Note: the PDK is modified. The flow below ran on ASAP7 with modified .lib files, in which the cells' delays, pin capacitances and power were randomly rescaled. The results are therefore not those of the original ASAP7. The other PDK files (.lef, .gds, wire RC) are unchanged.

## src/rtl/lsu_pic_responder.sv

```systemverilog
// PIC register responder on the LSU picm_* port: register file, interrupt gateways and arbitration.
// Build option: define RV_PIC_GW_SYNC_EN for a 2-flop input synchronizer; RV_ASSERT_ON enables the port-usage assertion.
module lsu_pic_responder #(
    parameter int TOTAL_INT = 32,
    parameter int PIC_BITS  = 15,
    parameter int PRI_W     = 4
) (
    input  logic                 clk,
    input  logic                 rst_l,
    input  logic                 picm_rden,
    input  logic                 picm_mken,
    input  logic                 picm_wren,
    input  logic [31:0]          picm_addr,
    input  logic [31:0]          picm_wr_data,
    output logic [31:0]          picm_rd_data,
    input  logic [TOTAL_INT-1:0] extintsrc_req,
    input  logic [PRI_W-1:0]     meipt,
    output logic [7:0]           claimid,
    output logic [PRI_W-1:0]     pl,
    output logic                 mexintpend
);

    localparam int SW = (TOTAL_INT > 1) ? $clog2(TOTAL_INT) : 1;
    localparam int RW = PIC_BITS - 12;

    localparam logic [RW-1:0] REG_MEIPL  = RW'(0);
    localparam logic [RW-1:0] REG_MEIP   = RW'(1);
    localparam logic [RW-1:0] REG_MEIE   = RW'(2);
    localparam logic [RW-1:0] REG_CFG    = RW'(3);
    localparam logic [RW-1:0] REG_GWCTRL = RW'(4);
    localparam logic [RW-1:0] REG_GWCLR  = RW'(5);

    localparam logic [TOTAL_INT-1:0] SRC_MASK = {{(TOTAL_INT-1){1'b1}}, 1'b0};

    logic [PRI_W-1:0]     r_meipl [TOTAL_INT];
    logic [TOTAL_INT-1:0] r_meie;
    logic [TOTAL_INT-1:0] r_gw_pol;
    logic [TOTAL_INT-1:0] r_gw_type;
    logic                 r_mpiccfg;
    logic [TOTAL_INT-1:0] r_sync;
    logic [TOTAL_INT-1:0] r_prev;
    logic [TOTAL_INT-1:0] r_pend;
    logic [31:0]          r_rd_data;
    logic [7:0]           r_claimid;
    logic [PRI_W-1:0]     r_pl;
    logic                 r_mexintpend;

    logic [RW-1:0]        w_region;
    logic [9:0]           w_idx;
    logic [SW-1:0]        w_sid;
    logic                 w_src_ok;
    logic                 w_glob_ok;
    logic                 w_is_meipl, w_is_meip, w_is_meie, w_is_cfg, w_is_gwctrl, w_is_gwclr;
    logic                 w_wr_conflict;
    logic                 w_wr_ok;
    logic [31:0]          w_rd_val;
    logic [31:0]          w_mask_val;
    logic [TOTAL_INT-1:0] w_clr;
    logic [TOTAL_INT-1:0] w_s;
    logic [TOTAL_INT-1:0] w_pend_nxt;
    logic [PRI_W-1:0]     w_eff [TOTAL_INT];
    logic [PRI_W-1:0]     w_thr;
    logic [7:0]           w_best_id;
    logic [PRI_W-1:0]     w_best_eff;
    logic [PRI_W-1:0]     w_best_pl;
    logic                 w_unused;

    // Only the offset within the PIC window is decoded; base and byte-lane bits are don't-care.
    assign w_region  = picm_addr[PIC_BITS-1:12];
    assign w_idx     = picm_addr[11:2];
    assign w_sid     = w_idx[SW-1:0];
    assign w_src_ok  = (w_idx != '0) && (32'(w_idx) < 32'(TOTAL_INT));
    assign w_glob_ok = (w_idx == '0);
    assign w_unused  = ^{picm_addr[31:PIC_BITS], picm_addr[1:0], picm_wr_data[31:PRI_W]};

    assign w_is_meipl  = (w_region == REG_MEIPL)  && w_src_ok;
    assign w_is_meip   = (w_region == REG_MEIP)   && w_glob_ok;
    assign w_is_meie   = (w_region == REG_MEIE)   && w_src_ok;
    assign w_is_cfg    = (w_region == REG_CFG)    && w_glob_ok;
    assign w_is_gwctrl = (w_region == REG_GWCTRL) && w_src_ok;
    assign w_is_gwclr  = (w_region == REG_GWCLR)  && w_src_ok;

    // A write sharing a cycle with a read/mask is dropped so the DC1 response is never disturbed.
    assign w_wr_conflict = picm_wren && (picm_rden || picm_mken);
    assign w_wr_ok       = picm_wren && !w_wr_conflict;

    // NOTE: combinational blocks assign every output a default first, so no path can infer a latch.
    always_comb begin
        w_rd_val   = '0;
        w_mask_val = '0;
        if (w_is_meipl) begin
            w_rd_val   = 32'(r_meipl[w_sid]);
            w_mask_val = 32'({PRI_W{1'b1}});
        end
        if (w_is_meip) begin
            w_rd_val = 32'(r_pend);
        end
        if (w_is_meie) begin
            w_rd_val   = 32'(r_meie[w_sid]);
            w_mask_val = 32'h1;
        end
        if (w_is_cfg) begin
            w_rd_val   = 32'(r_mpiccfg);
            w_mask_val = 32'h1;
        end
        if (w_is_gwctrl) begin
            w_rd_val   = {30'b0, r_gw_type[w_sid], r_gw_pol[w_sid]};
            w_mask_val = 32'h3;
        end
    end

    // NOTE: sequential state uses non-blocking assignments only; the per-source register file is
    // reset entry by entry because arbitration reads every entry each cycle.
    always_ff @(posedge clk or negedge rst_l) begin
        if (!rst_l) begin
            for (int i = 0; i < TOTAL_INT; i++) begin
                r_meipl[i] <= '0;
            end
            r_meie    <= '0;
            r_gw_pol  <= '0;
            r_gw_type <= '0;
            r_mpiccfg <= 1'b0;
            r_rd_data <= '0;
        end else begin
            if (w_wr_ok && w_is_meipl)  r_meipl[w_sid]   <= picm_wr_data[PRI_W-1:0];
            if (w_wr_ok && w_is_meie)   r_meie[w_sid]    <= picm_wr_data[0];
            if (w_wr_ok && w_is_cfg)    r_mpiccfg        <= picm_wr_data[0];
            if (w_wr_ok && w_is_gwctrl) begin
                r_gw_pol[w_sid]  <= picm_wr_data[0];
                r_gw_type[w_sid] <= picm_wr_data[1];
            end
            if (picm_rden)      r_rd_data <= w_rd_val;
            else if (picm_mken) r_rd_data <= w_mask_val;
        end
    end

    always_comb begin
        w_clr = '0;
        if (w_wr_ok && w_is_gwclr) w_clr[w_sid] = 1'b1;
    end

    // Edge gateways latch a rising (polarity-corrected) input until cleared; a new edge beats a clear.
    assign w_s        = r_sync ^ r_gw_pol;
    assign w_pend_nxt = SRC_MASK & ((r_gw_type & ((w_s & ~r_prev) | (r_pend & ~w_clr)))
                                    | (~r_gw_type & w_s));

`ifdef RV_PIC_GW_SYNC_EN
    logic [TOTAL_INT-1:0] r_sync_meta;

    always_ff @(posedge clk or negedge rst_l) begin
        if (!rst_l) begin
            r_sync_meta <= '0;
            r_sync      <= '0;
        end else begin
            r_sync_meta <= extintsrc_req;
            r_sync      <= r_sync_meta;
        end
    end
`else
    always_ff @(posedge clk or negedge rst_l) begin
        if (!rst_l) r_sync <= '0;
        else        r_sync <= extintsrc_req;
    end
`endif

    always_ff @(posedge clk or negedge rst_l) begin
        if (!rst_l) begin
            r_prev <= '0;
            r_pend <= '0;
        end else begin
            r_prev <= w_s;
            r_pend <= w_pend_nxt;
        end
    end

    always_comb begin
        for (int i = 0; i < TOTAL_INT; i++) begin
            w_eff[i] = r_mpiccfg ? ~r_meipl[i] : r_meipl[i];
        end
    end

    // Strict compare while scanning upward keeps the lowest ID on equal priority.
    always_comb begin
        w_best_id  = '0;
        w_best_eff = '0;
        w_best_pl  = '0;
        for (int i = 1; i < TOTAL_INT; i++) begin
            if (r_pend[i] && r_meie[i] && (w_eff[i] > w_best_eff)) begin
                w_best_id  = 8'(i);
                w_best_eff = w_eff[i];
                w_best_pl  = r_meipl[i];
            end
        end
    end

    assign w_thr = r_mpiccfg ? ~meipt : meipt;

    always_ff @(posedge clk or negedge rst_l) begin
        if (!rst_l) begin
            r_claimid    <= '0;
            r_pl         <= '0;
            r_mexintpend <= 1'b0;
        end else begin
            r_claimid    <= w_best_id;
            r_pl         <= w_best_pl;
            r_mexintpend <= (w_best_eff > w_thr);
        end
    end

    assign picm_rd_data = r_rd_data;
    assign claimid      = r_claimid;
    assign pl           = r_pl;
    assign mexintpend   = r_mexintpend;

`ifdef RV_ASSERT_ON
    a_no_wr_with_rd: assert property (@(posedge clk) disable iff (!rst_l) !w_wr_conflict);
`endif

endmodule

```

## config.mk

```make
export PLATFORM = asap7
export DESIGN_NAME = lsu_pic_responder
export DESIGN_NICKNAME = d
export VERILOG_FILES = /design/src/rtl/lsu_pic_responder.sv
export SDC_FILE = /design/constraint.sdc
export NUM_CORES = 1
export LEC_CHECK = 0
export BUFFER_PORTS_ARGS = -buffer_cell BUFx3_ASAP7_75t_R
export CORE_MARGIN = 1.5
export CORE_UTILIZATION = 55
export CORNER = TC
export DETAILED_ROUTE_END_ITERATION = 16
export GPL_TIMING_DRIVEN = 1
export PLACE_DENSITY = 0.81
export SYNTH_ARGS = -nofsm -noshare
export SYNTH_HDL_FRONTEND = slang
export SYNTH_SLANG_ARGS = --single-unit
export TC_NLDM_LIB_FILES = /design/modified/asap7sc7p5t_AO_RVT_TT_nldm_211120.lib /design/modified/asap7sc7p5t_INVBUF_RVT_TT_nldm_220122.lib /design/modified/asap7sc7p5t_OA_RVT_TT_nldm_211120.lib /design/modified/asap7sc7p5t_SIMPLE_RVT_TT_nldm_211120.lib /design/modified/asap7sc7p5t_SEQ_RVT_TT_nldm_220123.lib
export TNS_END_PERCENT = 50
```

## constraint.sdc

```tcl
# times in ps, capacitances in fF
create_clock -name clk -period 3530 [get_ports clk]
set_clock_uncertainty 5 [all_clocks]
set_input_delay 706 -clock clk [delete_from_list [all_inputs] [get_ports clk]]
set_output_delay 706 -clock clk [all_outputs]
set_load 5 [all_outputs]
```

## asap7_excerpts/config.mk

```make
# Some lines of asap7/config.mk
# The design's config.mk overrides what is set with ?=.
export DONT_USE_CELLS          = *x1p*_ASAP7* *xp*_ASAP7*
export DONT_USE_CELLS          += SDF* ICG*
export PLACE_DENSITY ?= 0.60
export MIN_ROUTING_LAYER       ?= M2
export MIN_CLK_ROUTING_LAYER   ?= M4
export MAX_ROUTING_LAYER       ?= M7
```

## asap7_excerpts/tech.lef

```lef
# Some lines of asap7/lef/asap7_tech_1x_201209.lef
LAYER M2
  TYPE ROUTING ;
  DIRECTION HORIZONTAL ;
  WIDTH 0.018 ;
  PITCH 0.045 0.036 ;
END M2
LAYER M3
  TYPE ROUTING ;
  DIRECTION VERTICAL ;
  PITCH 0.036 ;
  WIDTH 0.018 ;
END M3
LAYER M4
  TYPE ROUTING ;
  DIRECTION HORIZONTAL ;
  PITCH 0.048 ;
  WIDTH 0.024 ;
END M4
LAYER M5
  TYPE ROUTING ;
  DIRECTION VERTICAL ;
  PITCH 0.048 ;
  WIDTH 0.024 ;
END M5
LAYER M6
  TYPE ROUTING ;
  DIRECTION HORIZONTAL ;
  PITCH 0.064 ;
  WIDTH 0.032 ;
END M6
LAYER M7
  TYPE ROUTING ;
  DIRECTION VERTICAL ;
  PITCH 0.064 ;
  WIDTH 0.032 ;
  TYPE ROUTING ;
  DIRECTION VERTICAL ;
END M7
# Some lines of asap7/lef/asap7sc7p5t_28_R_1x_220121a.lef
SITE asap7sc7p5t
  CLASS CORE ;
  SIZE 0.054 BY 0.270 ;
END asap7sc7p5t
```

## asap7_excerpts/setRC.tcl

```tcl
# Some lines of asap7/setRC.tcl
# Resistance in kohm and capacitance in fF, per um of wire. Final timing uses extracted values instead.
set_layer_rc -layer M2 -resistance 4.62311E-02 -capacitance 1.84542E-01
set_layer_rc -layer M3 -resistance 3.63251E-02 -capacitance 1.53955E-01
set_layer_rc -layer M4 -resistance 2.03083E-02 -capacitance 1.89434E-01
set_layer_rc -layer M5 -resistance 1.93005E-02 -capacitance 1.71593E-01
set_layer_rc -layer M6 -resistance 1.18619E-02 -capacitance 1.76146E-01
set_layer_rc -layer M7 -resistance 1.25311E-02 -capacitance 1.47030E-01
set_wire_rc -signal -resistance 3.23151E-02 -capacitance 1.73323E-01
set_wire_rc -clock -resistance 5.13971E-02 -capacitance 1.44549E-01
```

## asap7_excerpts/modified/cells.lib

```liberty
/* modified .lib (not the original values) */
/* An excerpt, not the whole library; the values are the modified ones that the flow read. Cells:
   for some kinds of gate, the type with the most total area after synthesis of the first run. Some
   cells of the worst setup path after synthesis of the first run are included. Delay tables are
   given for some arcs of that path, cut to the rows and columns near its slews and loads. Where
   several tables fit an arc's edges, the slowest sets its delay; tables that set no delay on this
   path are left out. Further tables are examples, with their first few index points only. Units and
   nominal conditions, the same in each file, are given once. Everything else is left out. */
/* /design/modified/asap7sc7p5t_AO_RVT_TT_nldm_211120.lib (modified) */
library (asap7sc7p5t_AO_RVT_TT_nldm_211120) {
  delay_model : table_lookup;
  capacitive_load_unit (1,ff);
  leakage_power_unit : "1pW";
  time_unit : "1ps";
  voltage_unit : "1V";
  input_threshold_pct_fall : 50;
  input_threshold_pct_rise : 50;
  nom_voltage : 0.7;
  output_threshold_pct_fall : 50;
  output_threshold_pct_rise : 50;
  slew_lower_threshold_pct_fall : 10;
  slew_lower_threshold_pct_rise : 10;
  slew_upper_threshold_pct_fall : 90;
  slew_upper_threshold_pct_rise : 90;
  lu_table_template (delay_template_7x7_x1) {
    variable_1 : input_net_transition;
    variable_2 : total_output_net_capacitance;
  }
  cell (AO21x1_ASAP7_75t_R) {
    area : 0.08748;
    leakage_power () {
      value : 78.8665;
    }
    pin (Y) {
      direction : output;
      function : "(A1 * A2) + (B)";
      max_capacitance : 46.08;
    }
    pin (A1) {
      direction : input;
      capacitance : 0.66723;
    }
    pin (A2) {
      direction : input;
      capacitance : 0.684024;
    }
    pin (B) {
      direction : input;
      capacitance : 0.684884;
    }
  }
  cell (AO221x1_ASAP7_75t_R) {
    area : 0.1458;
    pin (Y) {
      direction : output;
      function : "(A1 * A2) + (B1 * B2) + (C)";
      max_capacitance : 46.08;
      timing () {
        related_pin : "C";
        timing_sense : positive_unate;
        timing_type : combinational;
        when : "(A1 * !A2 * B1 * !B2)";
        cell_fall (delay_template_7x7_x1) {
          index_1 ("5, 10, 20");
          index_2 ("0.72, 1.44, 2.88");
          values ( \
            "25.8154, 28.9685, 34.1942", \
            "26.9055, 30.0724, 35.312", \
            "29.0678, 32.2493, 37.4807" \
          );
        }
      }
    }
    pin (A1) {
      direction : input;
      capacitance : 0.566292;
    }
    pin (A2) {
      direction : input;
      capacitance : 0.525127;
    }
    pin (B1) {
      direction : input;
      capacitance : 0.621403;
    }
    pin (B2) {
      direction : input;
      capacitance : 0.581945;
    }
    pin (C) {
      direction : input;
      capacitance : 0.57799;
    }
  }
}
/* /design/modified/asap7sc7p5t_INVBUF_RVT_TT_nldm_220122.lib (modified) */
library (asap7sc7p5t_INVBUF_RVT_TT_nldm_211120) {
  lu_table_template (delay_template_7x7_x1) {
    variable_1 : input_net_transition;
    variable_2 : total_output_net_capacitance;
  }
  cell (BUFx2_ASAP7_75t_R) {
    area : 0.0729;
    leakage_power () {
      value : 77.7628;
    }
    pin (Y) {
      direction : output;
      function : "A";
      max_capacitance : 92.16;
    }
    pin (A) {
      direction : input;
      capacitance : 0.566336;
    }
  }
  cell (BUFx6f_ASAP7_75t_R) {
    area : 0.1458;
    pin (Y) {
      direction : output;
      function : "A";
      max_capacitance : 184.32;
      timing () {
        related_pin : "A";
        timing_sense : positive_unate;
        timing_type : combinational;
        cell_fall (delay_template_7x7_x1) {
          index_1 ("5, 10, 20");
          index_2 ("2.88, 5.76, 11.52");
          values ( \
            "19.5026, 22.2683, 26.8928", \
            "21.7535, 24.5215, 29.1554", \
            "26.1503, 28.879, 33.5134" \
          );
        }
      }
    }
    pin (A) {
      direction : input;
      capacitance : 1.27504;
    }
  }
  cell (INVx1_ASAP7_75t_R) {
    area : 0.04374;
    leakage_power () {
      value : 35.2996;
    }
    pin (Y) {
      direction : output;
      function : "!A";
      max_capacitance : 46.08;
      timing () {
        related_pin : "A";
        timing_sense : negative_unate;
        timing_type : combinational;
        cell_rise (delay_template_7x7_x1) {
          index_1 ("5, 10");
          index_2 ("0.72, 1.44");
          values ( \
            "4.42058, 6.2984", \
            "5.56759, 7.43418" \
          );
        }
      }
    }
    pin (A) {
      direction : input;
      capacitance : 0.781109;
    }
  }
}
/* /design/modified/asap7sc7p5t_OA_RVT_TT_nldm_211120.lib (modified) */
library (asap7sc7p5t_OA_RVT_TT_nldm_211120) {
  lu_table_template (delay_template_7x7_x1) {
    variable_1 : input_net_transition;
    variable_2 : total_output_net_capacitance;
  }
  power_lut_template (power_template_7x7_x1) {
    variable_1 : input_transition_time;
    variable_2 : total_output_net_capacitance;
  }
  cell (OA21x2_ASAP7_75t_R) {
    area : 0.10206;
    leakage_power () {
      value : 108.471;
    }
    pin (Y) {
      direction : output;
      function : "(A1 * B) + (A2 * B)";
      max_capacitance : 92.16;
      timing () {
        related_pin : "B";
        timing_sense : positive_unate;
        timing_type : combinational;
        when : "(A1 * !A2)";
        cell_rise (delay_template_7x7_x1) {
          index_1 ("5, 10");
          index_2 ("2.88, 5.76");
          values ( \
            "17.8293, 22.2948", \
            "18.6337, 23.1088" \
          );
        }
      }
      internal_power () {
        related_pin : "B";
        when : "(!A1 * A2)";
        rise_power (power_template_7x7_x1) {
          index_1 ("5, 10, 20");
          index_2 ("1.44, 2.88");
          values ( \
            "0.133873, 0.140342", \
            "0.131019, 0.137293", \
            "0.127794, 0.130698" \
          );
        }
      }
    }
    pin (A1) {
      direction : input;
      capacitance : 0.560231;
    }
    pin (A2) {
      direction : input;
      capacitance : 0.59074;
    }
    pin (B) {
      direction : input;
      capacitance : 0.578381;
    }
  }
}
/* /design/modified/asap7sc7p5t_SIMPLE_RVT_TT_nldm_211120.lib (modified) */
library (asap7sc7p5t_SIMPLE_RVT_TT_nldm_211120) {
  lu_table_template (delay_template_7x7_x1) {
    variable_1 : input_net_transition;
    variable_2 : total_output_net_capacitance;
  }
  power_lut_template (power_template_7x7_x1) {
    variable_1 : input_transition_time;
    variable_2 : total_output_net_capacitance;
  }
  cell (AND2x2_ASAP7_75t_R) {
    area : 0.08748;
    leakage_power () {
      value : 136.305;
    }
    pin (Y) {
      direction : output;
      function : "(A * B)";
      max_capacitance : 92.16;
    }
    pin (A) {
      direction : input;
      capacitance : 0.604158;
    }
    pin (B) {
      direction : input;
      capacitance : 0.657902;
    }
  }
  cell (AND4x1_ASAP7_75t_R) {
    area : 0.10206;
    pin (Y) {
      direction : output;
      function : "(A * B * C * D)";
      max_capacitance : 46.08;
      timing () {
        related_pin : "D";
        timing_sense : positive_unate;
        timing_type : combinational;
        cell_rise (delay_template_7x7_x1) {
          index_1 ("10, 20, 40");
          index_2 ("0.72, 1.44");
          values ( \
            "37.2062, 42.2814", \
            "39.1076, 44.1745", \
            "42.2806, 47.4144" \
          );
        }
      }
    }
    pin (A) {
      direction : input;
      capacitance : 0.743275;
    }
    pin (B) {
      direction : input;
      capacitance : 0.690651;
    }
    pin (C) {
      direction : input;
      capacitance : 0.68663;
    }
    pin (D) {
      direction : input;
      capacitance : 0.709724;
    }
  }
  cell (MAJx2_ASAP7_75t_R) {
    area : 0.13122;
    leakage_power () {
      value : 159.279;
    }
    pin (Y) {
      direction : output;
      function : "(A * B) + (A * C) + (B * C)";
      max_capacitance : 92.16;
      timing () {
        related_pin : "B";
        timing_sense : positive_unate;
        timing_type : combinational;
        when : "(A * !C)";
        cell_fall (delay_template_7x7_x1) {
          index_1 ("10, 20, 40");
          index_2 ("1.44, 2.88");
          values ( \
            "27.6241, 30.8773", \
            "30.2562, 33.5258", \
            "36.0824, 39.3204" \
          );
        }
      }
    }
    pin (A) {
      direction : input;
      capacitance : 0.717142;
    }
    pin (B) {
      direction : input;
      capacitance : 1.35325;
    }
    pin (C) {
      direction : input;
      capacitance : 1.15081;
    }
  }
  cell (NAND2x1_ASAP7_75t_R) {
    area : 0.08748;
    leakage_power () {
      value : 40.1436;
    }
    pin (Y) {
      direction : output;
      function : "(!A) + (!B)";
      max_capacitance : 46.08;
      timing () {
        related_pin : "A";
        timing_sense : negative_unate;
        timing_type : combinational;
        cell_rise (delay_template_7x7_x1) {
          index_1 ("5, 10, 20");
          index_2 ("0.72, 1.44, 2.88");
          values ( \
            "10.7922, 13.875, 19.8877", \
            "12.5762, 15.7602, 21.7528", \
            "16.3807, 19.5047, 25.5716" \
          );
        }
      }
      internal_power () {
        related_pin : "B";
        rise_power (power_template_7x7_x1) {
          index_1 ("5, 10, 20");
          index_2 ("0.72, 1.44");
          values ( \
            "0.259819, 0.270155", \
            "0.249598, 0.257695", \
            "0.239486, 0.245647" \
          );
        }
      }
    }
    pin (A) {
      direction : input;
      capacitance : 0.940674;
    }
    pin (B) {
      direction : input;
      capacitance : 0.940814;
    }
  }
  cell (NOR2x1_ASAP7_75t_R) {
    area : 0.08748;
    leakage_power () {
      value : 43.4933;
    }
    pin (Y) {
      direction : output;
      function : "(!A * !B)";
      max_capacitance : 46.08;
    }
    pin (A) {
      direction : input;
      capacitance : 0.981333;
    }
    pin (B) {
      direction : input;
      capacitance : 0.996836;
    }
  }
  cell (NOR3x1_ASAP7_75t_R) {
    area : 0.16038;
    pin (Y) {
      direction : output;
      function : "(!A * !B * !C)";
      max_capacitance : 46.08;
      timing () {
        related_pin : "B";
        timing_sense : negative_unate;
        timing_type : combinational;
        cell_fall (delay_template_7x7_x1) {
          index_1 ("20, 40, 80");
          index_2 ("0.72, 1.44");
          values ( \
            "13.7374, 16.0703", \
            "18.2567, 21.2536", \
            "24.4193, 28.6916" \
          );
        }
      }
    }
    pin (A) {
      direction : input;
      capacitance : 1.28952;
    }
    pin (B) {
      direction : input;
      capacitance : 1.25265;
    }
    pin (C) {
      direction : input;
      capacitance : 1.2105;
    }
  }
  cell (OR3x1_ASAP7_75t_R) {
    area : 0.08748;
    leakage_power () {
      value : 69.1505;
    }
    pin (Y) {
      direction : output;
      function : "(A) + (B) + (C)";
      max_capacitance : 46.08;
    }
    pin (A) {
      direction : input;
      capacitance : 0.65066;
    }
    pin (B) {
      direction : input;
      capacitance : 0.608368;
    }
    pin (C) {
      direction : input;
      capacitance : 0.608683;
    }
  }
  cell (OR4x1_ASAP7_75t_R) {
    area : 0.10206;
    pin (Y) {
      direction : output;
      function : "(A) + (B) + (C) + (D)";
      max_capacitance : 46.08;
      timing () {
        related_pin : "D";
        timing_sense : positive_unate;
        timing_type : combinational;
        cell_fall (delay_template_7x7_x1) {
          index_1 ("40, 80, 160");
          index_2 ("2.88, 5.76");
          values ( \
            "58.4155, 70.4512", \
            "64.1755, 76.4078", \
            "72.2871, 84.8811" \
          );
        }
      }
    }
    pin (A) {
      direction : input;
      capacitance : 0.655793;
    }
    pin (B) {
      direction : input;
      capacitance : 0.60704;
    }
    pin (C) {
      direction : input;
      capacitance : 0.602555;
    }
    pin (D) {
      direction : input;
      capacitance : 0.623955;
    }
  }
  cell (TIEHIx1_ASAP7_75t_R) {
    area : 0.04374;
    leakage_power () {
      value : 0.534868;
    }
    pin (H) {
      direction : output;
      function : "1";
    }
  }
  cell (XOR2x2_ASAP7_75t_R) {
    area : 0.16038;
    leakage_power () {
      value : 208.187;
    }
    pin (Y) {
      direction : output;
      function : "(A * !B) + (!A * B)";
      max_capacitance : 92.16;
      timing () {
        related_pin : "A";
        timing_sense : negative_unate;
        timing_type : combinational;
        when : "B";
        cell_rise (delay_template_7x7_x1) {
          index_1 ("10, 20");
          index_2 ("2.88, 5.76");
          values ( \
            "46.2517, 54.2731", \
            "50.2066, 58.2143" \
          );
        }
      }
    }
    pin (A) {
      direction : input;
      capacitance : 1.27076;
    }
    pin (B) {
      direction : input;
      capacitance : 1.3414;
    }
  }
}
/* /design/modified/asap7sc7p5t_SEQ_RVT_TT_nldm_220123.lib (modified) */
library (asap7sc7p5t_SEQ_RVT_TT_nldm_220123) {
  lu_table_template (delay_template_7x7) {
    variable_1 : input_net_transition;
    variable_2 : total_output_net_capacitance;
  }
  power_lut_template (passive_power_template_7x1) {
    variable_1 : input_transition_time;
  }
  cell (DFFASRHQNx1_ASAP7_75t_R) {
    area : 0.37908;
    leakage_power () {
      value : 176.019;
    }
    pin (QN) {
      direction : output;
      function : "IQN";
      max_capacitance : 46.08;
      timing () {
        related_pin : "CLK";
        timing_sense : non_unate;
        timing_type : rising_edge;
        cell_fall (delay_template_7x7) {
          index_1 ("5, 10, 20");
          index_2 ("0.72, 1.44");
          values ( \
            "39.2372, 43.5998", \
            "40.5208, 44.8934", \
            "43.0389, 47.4127" \
          );
        }
      }
    }
    pin (CLK) {
      direction : input;
      capacitance : 0.435125;
      internal_power () {
        when : "(!D * !RESETN * !SETN * !QN)";
        rise_power (passive_power_template_7x1) {
          index_1 ("5, 10, 20");
          values ( \
            "0.245653, 0.242979, 0.23849" \
          );
        }
      }
    }
    pin (D) {
      direction : input;
      capacitance : 0.527978;
    }
    pin (RESETN) {
      direction : input;
      capacitance : 0.695403;
    }
    pin (SETN) {
      direction : input;
      capacitance : 1.01468;
    }
    ff (IQN,IQNN) {
      clear : "!SETN";
      clocked_on : "CLK";
      next_state : "!D";
      preset : "!RESETN";
    }
  }
}
```

# results with the modified .lib
# --- Word-level counts from Yosys, hierarchy flattened ---
# Index checks and enable logic that the tools add are counted.
# W data, S select, Z words.
totals:
  register_bits: 365
  input_bits: 105
  output_inout_bits: 45
classes:
  n_lt_le_gt_ge: 37
  n_eq_ne: 5
  n_mux: 154
  bitwise_logic: 43
  reduce_logical: 84
ops:
  columns: ["operator", "count"]
  rows:
  - ["$mux W4", 101]
  - ["$mux W32", 8]
  - ["$mux W8", 30]
  - ["$and A32 B32 Y32", 4]
  - ["$bwmux W128", 1]
  - ["$not A4 Y4", 32]
  - ["$gt A4 B4 Y1", 31]
  - ["$bwmux W32", 3]
  - ["$not A32 Y32", 3]
  - ["$logic_and A1 B1 Y1", 78]
  - ["$or A32 B32 Y32", 2]
  - ["$xor A32 B32 Y32", 1]
  - ["$bmux W4 S5", 1]
  - ["$demux W4 S5", 1]
  - ["$bmux W1 S5", 3]
  - ["$logic_not A10 Y1", 1]
  - ["$lt A10 B6 Y1 const B", 1]
  - ["$reduce_bool A10 Y1", 1]
  - ["$eq A3 B2 Y1 const B", 2]
  - ["$eq A3 B3 Y1 const B", 2]
  - ["$ge A6 B6 Y1 const B", 1]
  - ["$lt A5 B6 Y1 const B", 1]
  - ["$lt A6 B1 Y1 const B", 1]
  - ["$not A5 Y6", 1]
  - ["9 further kinds", 13]

# --- Depth between registers and ports, before layout ---
# Gate-level depths: netlist of the first run.
depth:
  depth_word: 96
  mapped_depth: 124
  mapped_depth_nobuf: 95

# --- Worst setup path after synthesis of the first run ---
# OpenSTA, ideal clock, no wires.
synth_timing:
  path_type: "flip-flop to flip-flop"
  start: "reg r_mpiccfg"
  end: "reg r_mexintpend (netlist: mexintpend)"
  t_arrival_ps: 3513.7
  setup_slack_ps: -6.8
  path_stages_with_launch: 115
  path_buffers: 20
  period_less_slack_ps: 3536.8
  cell_sequence: "DFFASRHQNx1 BUFx6f XOR2x2 AOI211x1 OR4x1 OAI21x1 BUFx6f AOI21x1 OR5x1 OA21x2 AO221x1 AO211x2 BUFx6f NAND2x2 AO221x1 AO221x1 BUFx3 AND5x2 [... 79 more ...] AND2x2 AO221x1 OA211x2 OR3x1 AND3x1 OR2x2 BUFx6f AOI221x1 AO21x1 BUFx6f OR3x1 OA21x2 AO22x2 BUFx6f AND4x1 NOR3x1 MAJx2 AOI22x1"
synth_between:
  elab_chain_cells: 95
synth_lines:
  columns: ["element", "line", "rtl"]
  rows:
  - ["start, declared", "39", "logic r_mpiccfg;"]
  - ["start signal, assigned", "127", "if (w_wr_ok && w_is_cfg) r_mpiccfg <= picm_wr_data[0];"]
  - ["$mux W4", "178", "w_eff[i] = r_mpiccfg ? ~r_meipl[i] : r_meipl[i];"]
  - ["$gt A4 B1 Y1", "188", "if (r_pend[i] && r_meie[i] && (w_eff[i] > w_best_eff)) begin"]
  - ["$logic_and A1 B1 Y1", "188", null]
  - ["$mux W4", "188", null]
  - ["$gt A4 B4 Y1", "188", null]
  - ["$logic_and A1 B1 Y1", "188", null]
  - ["$mux W4", "188", null]
  - ["$gt A4 B4 Y1", "188", null]
  - ["[... 79 more ...]", null, null]
  - ["$mux W4", "188", null]
  - ["$gt A4 B4 Y1", "188", null]
  - ["$logic_and A1 B1 Y1", "188", null]
  - ["$mux W4", "188", null]
  - ["$gt A4 B4 Y1", "188", null]
  - ["$logic_and A1 B1 Y1", "188", null]
  - ["$mux W4", "188", null]
  - ["$gt A4 B4 Y1 *", "206", "r_mexintpend <= (w_best_eff > w_thr);"]
  - ["end signal, assigned", "206", null]
  - ["end, declared", "46", "logic r_mexintpend;"]
# Mark *: on every way between the ends. The rest lies on a longest branch, timed or not.
# A chain may end at the register's enable or synchronous reset.

# --- Final worst setup path of the first run ---
# Ends and elaborated chain as after synthesis.

# --- Cells and area after synthesis of the first run, for the excerpt's cell types ---
synth_cell_usage:
  columns: ["cell_type", "count", "total_area_um2"]
  rows:
  - ["DFFASRHQNx1", 353, 133.815]
  - ["NAND2x1", 433, 37.879]
  - ["OA21x2", 296, 30.210]
  - ["AO21x1", 230, 20.120]
  - ["XOR2x2", 117, 18.764]
  - ["BUFx2", 172, 12.539]
  - ["OR3x1", 127, 11.110]
  - ["INVx1", 229, 10.016]
  - ["AND2x2", 111, 9.710]
  - ["AO221x1", 48, 6.998]
  - ["NOR2x1", 76, 6.648]
  - ["OR4x1", 34, 3.470]
  - ["BUFx6f", 23, 3.353]
  - ["NOR3x1", 17, 2.726]
  - ["AND4x1", 24, 2.449]
  - ["MAJx2", 6, 0.787]
  - ["TIEHIx1", 1, 0.044]
  - ["other types (39)", 966, 122.851]
  - ["total", 3263, 433.493]

# --- Worst setup path after synthesis of the first run, arc by arc ---
# OpenSTA, ideal clock, no wires.
synth_path_start:
  path_type: "flip-flop to flip-flop"
  launch_clk_at_ps: 0.0
synth_arcs:
  columns: ["cell_type", "pins", "edges", "in_slew_ps", "output_load_fF", "cell_delay_ps"]
  rows:
  - ["DFFASRHQNx1", "CLK to QN", "rise to fall", 0.0, 1.28, 41.3]
  - ["BUFx6f", "A to Y", "fall to fall", 19.7, 9.48, 31.7]
  - ["XOR2x2", "A to Y", "fall to rise", 19.1, 3.33, 51.1]
  - ["AOI211x1", "A2 to Y", "rise to fall", 25.8, 2.94, 30.3]
  - ["OR4x1", "D to Y", "fall to fall", 43.1, 3.61, 61.9]
  - ["OAI21x1", "B to Y", "fall to rise", 36.6, 7.35, 21.8]
  - ["BUFx6f", "A to Y", "rise to rise", 50.1, 7.55, 37.2]
  - ["AOI21x1", "A1 to Y", "rise to fall", 20.4, 0.52, 10.2]
  - ["OR5x1", "B to Y", "fall to fall", 10.8, 1.35, 49.6]
  - ["OA21x2", "B to Y", "fall to fall", 22.9, 4.52, 20.4]
  - ["AO221x1", "C to Y", "fall to fall", 15.0, 2.07, 33.5]
  - ["AO211x2", "A1 to Y", "fall to fall", 18.6, 1.86, 24.4]
  - ["[... 91 more ...]", null, null, null, null, null]
  - ["BUFx6f", "A to Y", "fall to fall", 11.6, 7.31, 26.5]
  - ["AOI221x1", "A1 to Y", "fall to rise", 16.0, 6.06, 42.2]
  - ["AO21x1", "A2 to Y", "rise to rise", 76.2, 1.96, 31.6]
  - ["BUFx6f", "A to Y", "rise to rise", 19.9, 6.56, 27.9]
  - ["OR3x1", "B to Y", "rise to rise", 17.3, 0.58, 18.7]
  - ["OA21x2", "B to Y", "rise to rise", 9.9, 2.94, 18.7]
  - ["AO22x2", "A1 to Y", "rise to rise", 13.5, 3.50, 25.9]
  - ["BUFx6f", "A to Y", "rise to rise", 18.9, 8.55, 29.3]
  - ["AND4x1", "D to Y", "rise to rise", 20.8, 1.20, 42.6]
  - ["NOR3x1", "B to Y", "rise to fall", 24.1, 1.35, 16.8]
  - ["MAJx2", "B to Y", "fall to fall", 19.3, 1.35, 29.9]
  - ["AOI22x1", "B2 to Y", "fall to rise", 11.0, 0.53, 11.3]
synth_path_end:
  t_arrival_ps: 3513.7
  required_time_ps: 3507.0
  setup_slack_ps: -6.8

# results with the modified .lib
==> results of run 1 <==
-- worst paths after layout --
kind	to	slack [ps]	cells past startpoint
worst max-delay path	mexintpend	66	103
worst min-delay path	picm_rd_data[16]	37	1
worst max register to register	mexintpend	66	103
worst min register to register	picm_rd_data[16]	37	1
max in group asynchronous	r_meipl[122]	2617	3
min in group asynchronous	r_gw_pol[20]	595	1
-- per-layer routing --
layer	share of wire (%)	wire [microns]	vias up	global-route usage [%]
M4	15	1510	155	2.43
M6	0	0	0	0
M7	0	0	-	0
M5	1.5	153	0	1.20
M1	-	-	12100	-
M3	50	5230	2804	25.5
M2	34	3490	18700	30.2
-- registers in the layout (all words and copies together) (netlist names) --
register,cells
r_prev,31
r_meipl,124
picm_rd_data,32
r_meie,31
mexintpend,1
r_sync,31
claimid,5
r_gw_type,31
r_pend,31
r_gw_pol,31
r_mpiccfg,1
pl,4
-- stage by stage --
| step | utilization, % | setup WS [ps] |
|---|---|---|
| finish | 60.7 | 65.8 |
| global route | 60.7 | -7.81 |
| CTS | 59.7 | 1.53 |
| detailed placement | 58.5 | -89.3 |
| global placement | 58.5 | -70.8 |
| floorplan | - | 1.25 |
-- timing repair --
item / 4_1_cts / 5_1_grt
gates cloned: 1 / 5
pin swaps: 8 / 74
resized for setup: 18 / 34
setup buffers: 10 / 57
endpoints found under the setup margin: 7 / 10
-- final cells by class --
class / instances / area [sq um] / area share (%)
clock inverters: 8 / 1.15 / 0.243
flip-flops and latches: 353 / 134 / 28.3
clock buffers: 27 / 7.20 / 1.52
repair buffers: 254 / 24.3 / 5.13
tie cells: 356 / 15.6 / 3.29
multi-input cells: 2467 / 274 / 57.8
well taps: 258 / 7.52 / 1.59
inverters: 230 / 10.1 / 2.13
-- placed cells by master (no fill, tap or decap), types with 117 or more instances in the layout --
cell type | Yosys | routed
AO21x1 | 230 | 223
BUFx3 | 19 | 224
DFFASRHQNx1 | 353 | 353
INVx1 | 229 | 229
NAND2x1 | 433 | 432
OA211x2 | 218 | 218
OA21x2 | 296 | 297
OR2x2 | 121 | 119
OR3x1 | 127 | 125
TIEHIx1 | 1 | 353
XOR2x2 | 117 | 117
-- worst max-delay path: cells and delay by family, from the launching register on --
family                     cells  cell delay [ps]
adders and majority gates      1               33
AOI/OAI and AO/OA             58             1648
and+or+nand+nor               35             1383
DFF                            1               67
buffers and inverters          9              286
-- cell families (layout without fill, tap and decap cells) --
| family | Yosys count | in the layout |
|---|---|---|
| compound gates | 1169 | 1174 |
| xor+xnor | 198 | 198 |
| fa+ha+maj | 6 | 6 |
| buf+inv | 447 | 519 |
| flops | 353 | 353 |
| other cells | 2 | 356 |
| simple gates | 1088 | 1089 |
==> results.sh, run 1 <==
export IMPL_dieArea_sq_um=966
export IMPL_finalNonFillerCells=3953
export IMPL_synth_comb_area_leader="compound AO/OA/AOI/OAI gates"
export IMPL_cp_start_kind="flip-flop"
export IMPL_crit_path_start="r_mpiccfg"
export IMPL_nFillCells=4042
export IMPL_synth_most_common_cell="NAND2x1"
export IMPL_synth_xor_area_share_pct=7.33
export IMPL_io_buffers=98
export IMPL_cts_made_buffers=20
export IMPL_fmax_mhz=289
export IMPL_ios=150
export IMPL_worstMarginPinSlew_ps=312
export IMPL_synth_compound_area_share_pct=32.2
export IMPL_diodes=0
export IMPL_routed_wl_mm=10.4
export IMPL_dpl_cell_area_sq_um=456
export IMPL_area_growth_pct=9.14
export IMPL_slew_violations=0
export IMPL_setup_tns_ps=0
export IMPL_clk_latency_ps=122
export IMPL_die_h_microns=31.1
export IMPL_final_hold_violation_count=0
export IMPL_slowest_stage="DFFASRHQNx1"
export IMPL_core_area_sq_um=779
export IMPL_rows=103
export IMPL_max_stage_delay_ps=67
export IMPL_yosys_area_share_simple_pct=22.9
export IMPL_dr_total_vias=33800
export IMPL_status="complete, no violations"
export IMPL_r2r_start="r_mpiccfg"
export IMPL_drt_initial_drc_count=1071
export IMPL_finalSetupViolations=0
export IMPL_fin_crit_ps=3464
export IMPL_ys_types=56
export IMPL_yosys_register_bits=353
export IMPL_first_pass_iters=6
export IMPL_clock_sinks=353
export IMPL_ant_nets=0
export IMPL_clockBufferDepth=3
export IMPL_fin_hold_ws_ps=36.6
export IMPL_arrival_ps=3569
export IMPL_cts_tree="done"
export IMPL_ys_warn_count=1
export IMPL_initial_core_util_pct=55.6
export IMPL_cp_end_kind="flip-flop"
export IMPL_nets=3787
export IMPL_cts_htree_levels=1
export IMPL_cts_hold_buffers=0
export IMPL_post_route_period_util_pct=98.1
export IMPL_required_ps=3635
export IMPL_vias_per_cell=8.55
export IMPL_netlist_instances=3263
export IMPL_synthFlopType="DFFASRHQNx1"
export IMPL_first_global_vias=28300
export IMPL_grt_max_degree=147
export IMPL_cpMostUsedCell="AO211x2"
export IMPL_max_cap_violations=0
export IMPL_min_from="picm_rd_data[16]"
export IMPL_synth_top_cell_area_share_pct=30.9
export IMPL_critPathKind="reg -> reg"
export IMPL_ys_top_cells_by_area="DFFASRHQNx1, NAND2x1, OA21x2, OA211x2, AO21x1"
export IMPL_grt_pass1_wl_mm=15.5
export IMPL_grtUsageTotal_pct=12.2
export IMPL_final_area_sq_um=473
export IMPL_die_w_microns=31.1
export IMPL_hpwl_mm=7.67
export IMPL_drc=0
export IMPL_gr_total_overflow=0
export IMPL_seq_area_frac_synth_pct=30.9
export IMPL_yosysTopAreaCell="DFFASRHQNx1"
export IMPL_clk_pin_slew_worst_paths_ps=25
export IMPL_netlist_area_sq_um=433
export IMPL_routabilityCongestion=0.619
export IMPL_crit_fanout=8
export IMPL_synthTopCellsByCount="NAND2x1, DFFASRHQNx1, OA21x2"
export IMPL_dp_cells=3845
export IMPL_syn_avg_cell_area_sq_um=0.133
export IMPL_wl_per_cell_microns=2.63
export IMPL_maxSlewHeadroom_pct=2.61
export IMPL_layout_drive_gt1_share_pct=37.1
export IMPL_synth_fa_ha_area_share_pct=0.182
export IMPL_min_path_type="reg -> reg"
export IMPL_cts_root_buf="BUFx8"
export IMPL_async_flop_share_pct=100
Power of run 1 is not shown: default switching activity piles up to over one toggle a cycle in this logic, so the estimate is an artifact.
==> run 2: changes to the inputs <==
--- a/config.mk
+++ b/config.mk
@@ -11,7 +11,7 @@
 export CORNER = TC
 export DETAILED_ROUTE_END_ITERATION = 16
 export GPL_TIMING_DRIVEN = 1
-export PLACE_DENSITY = 0.81
+export PLACE_DENSITY = 0.79
 export SYNTH_ARGS = -nofsm -noshare
 export SYNTH_HDL_FRONTEND = slang
 export SYNTH_SLANG_ARGS = --single-unit
==> constraint.sdc (replaced) <==
# times in ps, capacitances in fF
create_clock -name clk -period 4220 [get_ports clk]
set_clock_uncertainty 5 [all_clocks]
set_input_delay 844 -clock clk [delete_from_list [all_inputs] [get_ports clk]]
set_output_delay 844 -clock clk [all_outputs]
set_load 5 [all_outputs]
# results with the modified .lib
==> results.sh, run 2 (synthesis gave the netlist of run 1 again) <==
export IMPL_status="complete, no violations"
export IMPL_finalNonFillerCells=3821
export IMPL_ios=150
export IMPL_slowest_stage="BUFx3"
export IMPL_io_buffers=98
export IMPL_worstMarginPinSlew_ps=291
export IMPL_crit_fanout=36
export IMPL_postCtsSetupRepairBufs=0
export IMPL_critPathBufInv=3
export IMPL_grt_max_degree=154
export IMPL_layout_drive_gt1_share_pct=34.2
export IMPL_first_global_vias=27900
export IMPL_nets=3657
export IMPL_routabilityCongestion=0.621
export IMPL_clock_sinks=353
export IMPL_vias_per_cell=8.50
export IMPL_first_pass_iters=6
export IMPL_initial_core_util_pct=55.6
export IMPL_diodes=0
export IMPL_top_register="r_meipl"
export IMPL_ant_nets=0
export IMPL_cp_end_kind="flip-flop"
export IMPL_rows=103
export IMPL_area_growth_pct=5.60
export IMPL_wl_per_cell_microns=2.63
export IMPL_grtUsageTotal_pct=12.0
export IMPL_drt_initial_drc_count=1088
export IMPL_setup_tns_ps=0
export IMPL_post_route_period_util_pct=97.0
export IMPL_fmax_mhz=244
export IMPL_dpl_cell_area_sq_um=450
export IMPL_dp_cells=3788
export IMPL_cts_hold_buffers=0
export IMPL_final_hold_violation_count=0
export IMPL_rsz0062_at_grt="false"
export IMPL_cpMostUsedCell="AO221x1"
export IMPL_fin_hold_ws_ps=33.5
export IMPL_die_h_microns=31.1
export IMPL_maxSlewHeadroom_pct=9.02
export IMPL_gr_total_overflow=0
export IMPL_arrival_ps=4185
export IMPL_cts_made_buffers=19
export IMPL_slew_violations=0
export IMPL_max_stage_delay_ps=113
export IMPL_cp_start_kind="flip-flop"
export IMPL_fin_crit_ps=4091
export IMPL_drc=0
export IMPL_clockBufferDepth=3
export IMPL_finalSetupViolations=0
export IMPL_dr_total_vias=32500
export IMPL_die_w_microns=31.1
export IMPL_dieArea_sq_um=966
export IMPL_routed_wl_mm=10.1
export IMPL_critPathKind="reg -> reg"
export IMPL_grt_pass1_wl_mm=15.2
export IMPL_cts_htree_levels=1
export IMPL_min_path_type="reg -> reg"
export IMPL_final_area_sq_um=458
export IMPL_clk_latency_ps=118
export IMPL_cts_tree="done"
export IMPL_cts_resized=0
export IMPL_core_area_sq_um=779
export IMPL_final_cell_mix="NAND2x1, DFFASRHQNx1, TIEHIx1"
export IMPL_hpwl_mm=7.59
export IMPL_largest_reg_flops=124
export IMPL_required_ps=4314
export IMPL_clk_pin_slew_worst_paths_ps=25
export IMPL_final_common_cell="NAND2x1"
export IMPL_max_cap_violations=0
export IMPL_nFillCells=4231
export IMPL_cts_root_buf="BUFx8"
export IMPL_path_delay_family="compound AO/OA/AOI/OAI gates"
[run 2: cell count changes in the layout (fill, tap and decap cells not counted), moves of 7 or more]
cell,change
BUFx3,-98
AO21x1,+7
AO21x2,-9
BUFx6f,-22
[run 2: metrics by stage]
step           setup slack (ps)  utilization (%)
6_report                    129             58.7
5_1_grt                    33.1             58.7
4_1_cts                     175             58.7
3_5_place_dp                185             57.8
3_3_place_gp                200             57.8
2_1_floorplan               683                -
[run 2: path summary, 6_finish.rpt]
check	from	depth (start not counted)	endpoint	slack (ps)
worst max-delay path	r_mpiccfg	95	mexintpend	129
worst min-delay path	r_prev[29]	2	r_pend[29]	33
worst max register to register	r_mpiccfg	95	mexintpend	129
worst min register to register	r_prev[29]	2	r_pend[29]	33
max in group asynchronous	rst_l	3	claimid[4]	3207
min in group asynchronous	rst_l	1	r_sync[20]	738
[run 2: metal layers]
layer,up-vias,GRT usage (%),wire [microns]
M7,-,0,0
M6,0,0,4
M5,8,1.08,119
M4,143,2.35,1390
M3,2469,25.0,5060
M2,18000,29.9,3500
M1,11800,-,-
[run 2: cell type report]
cell class	count	area (sq um)	share of cell area, %
clock buffers	23	6.42	1.40
multi-input cells	2461	272	59.3
clock inverters	9	0.627	0.137
tie cells	356	15.6	3.40
repair buffers	131	12.1	2.65
inverters	230	10.1	2.20
well taps	258	7.52	1.64
flip-flops and latches	353	134	29.2
[run 2: worst min-delay path, stage by stage, from the launching register on]
cell         delay (ps)
DFFASRHQNx1          44
OAI21x1               9
NAND2x1               6
Power of run 2 is left out for the same reason.
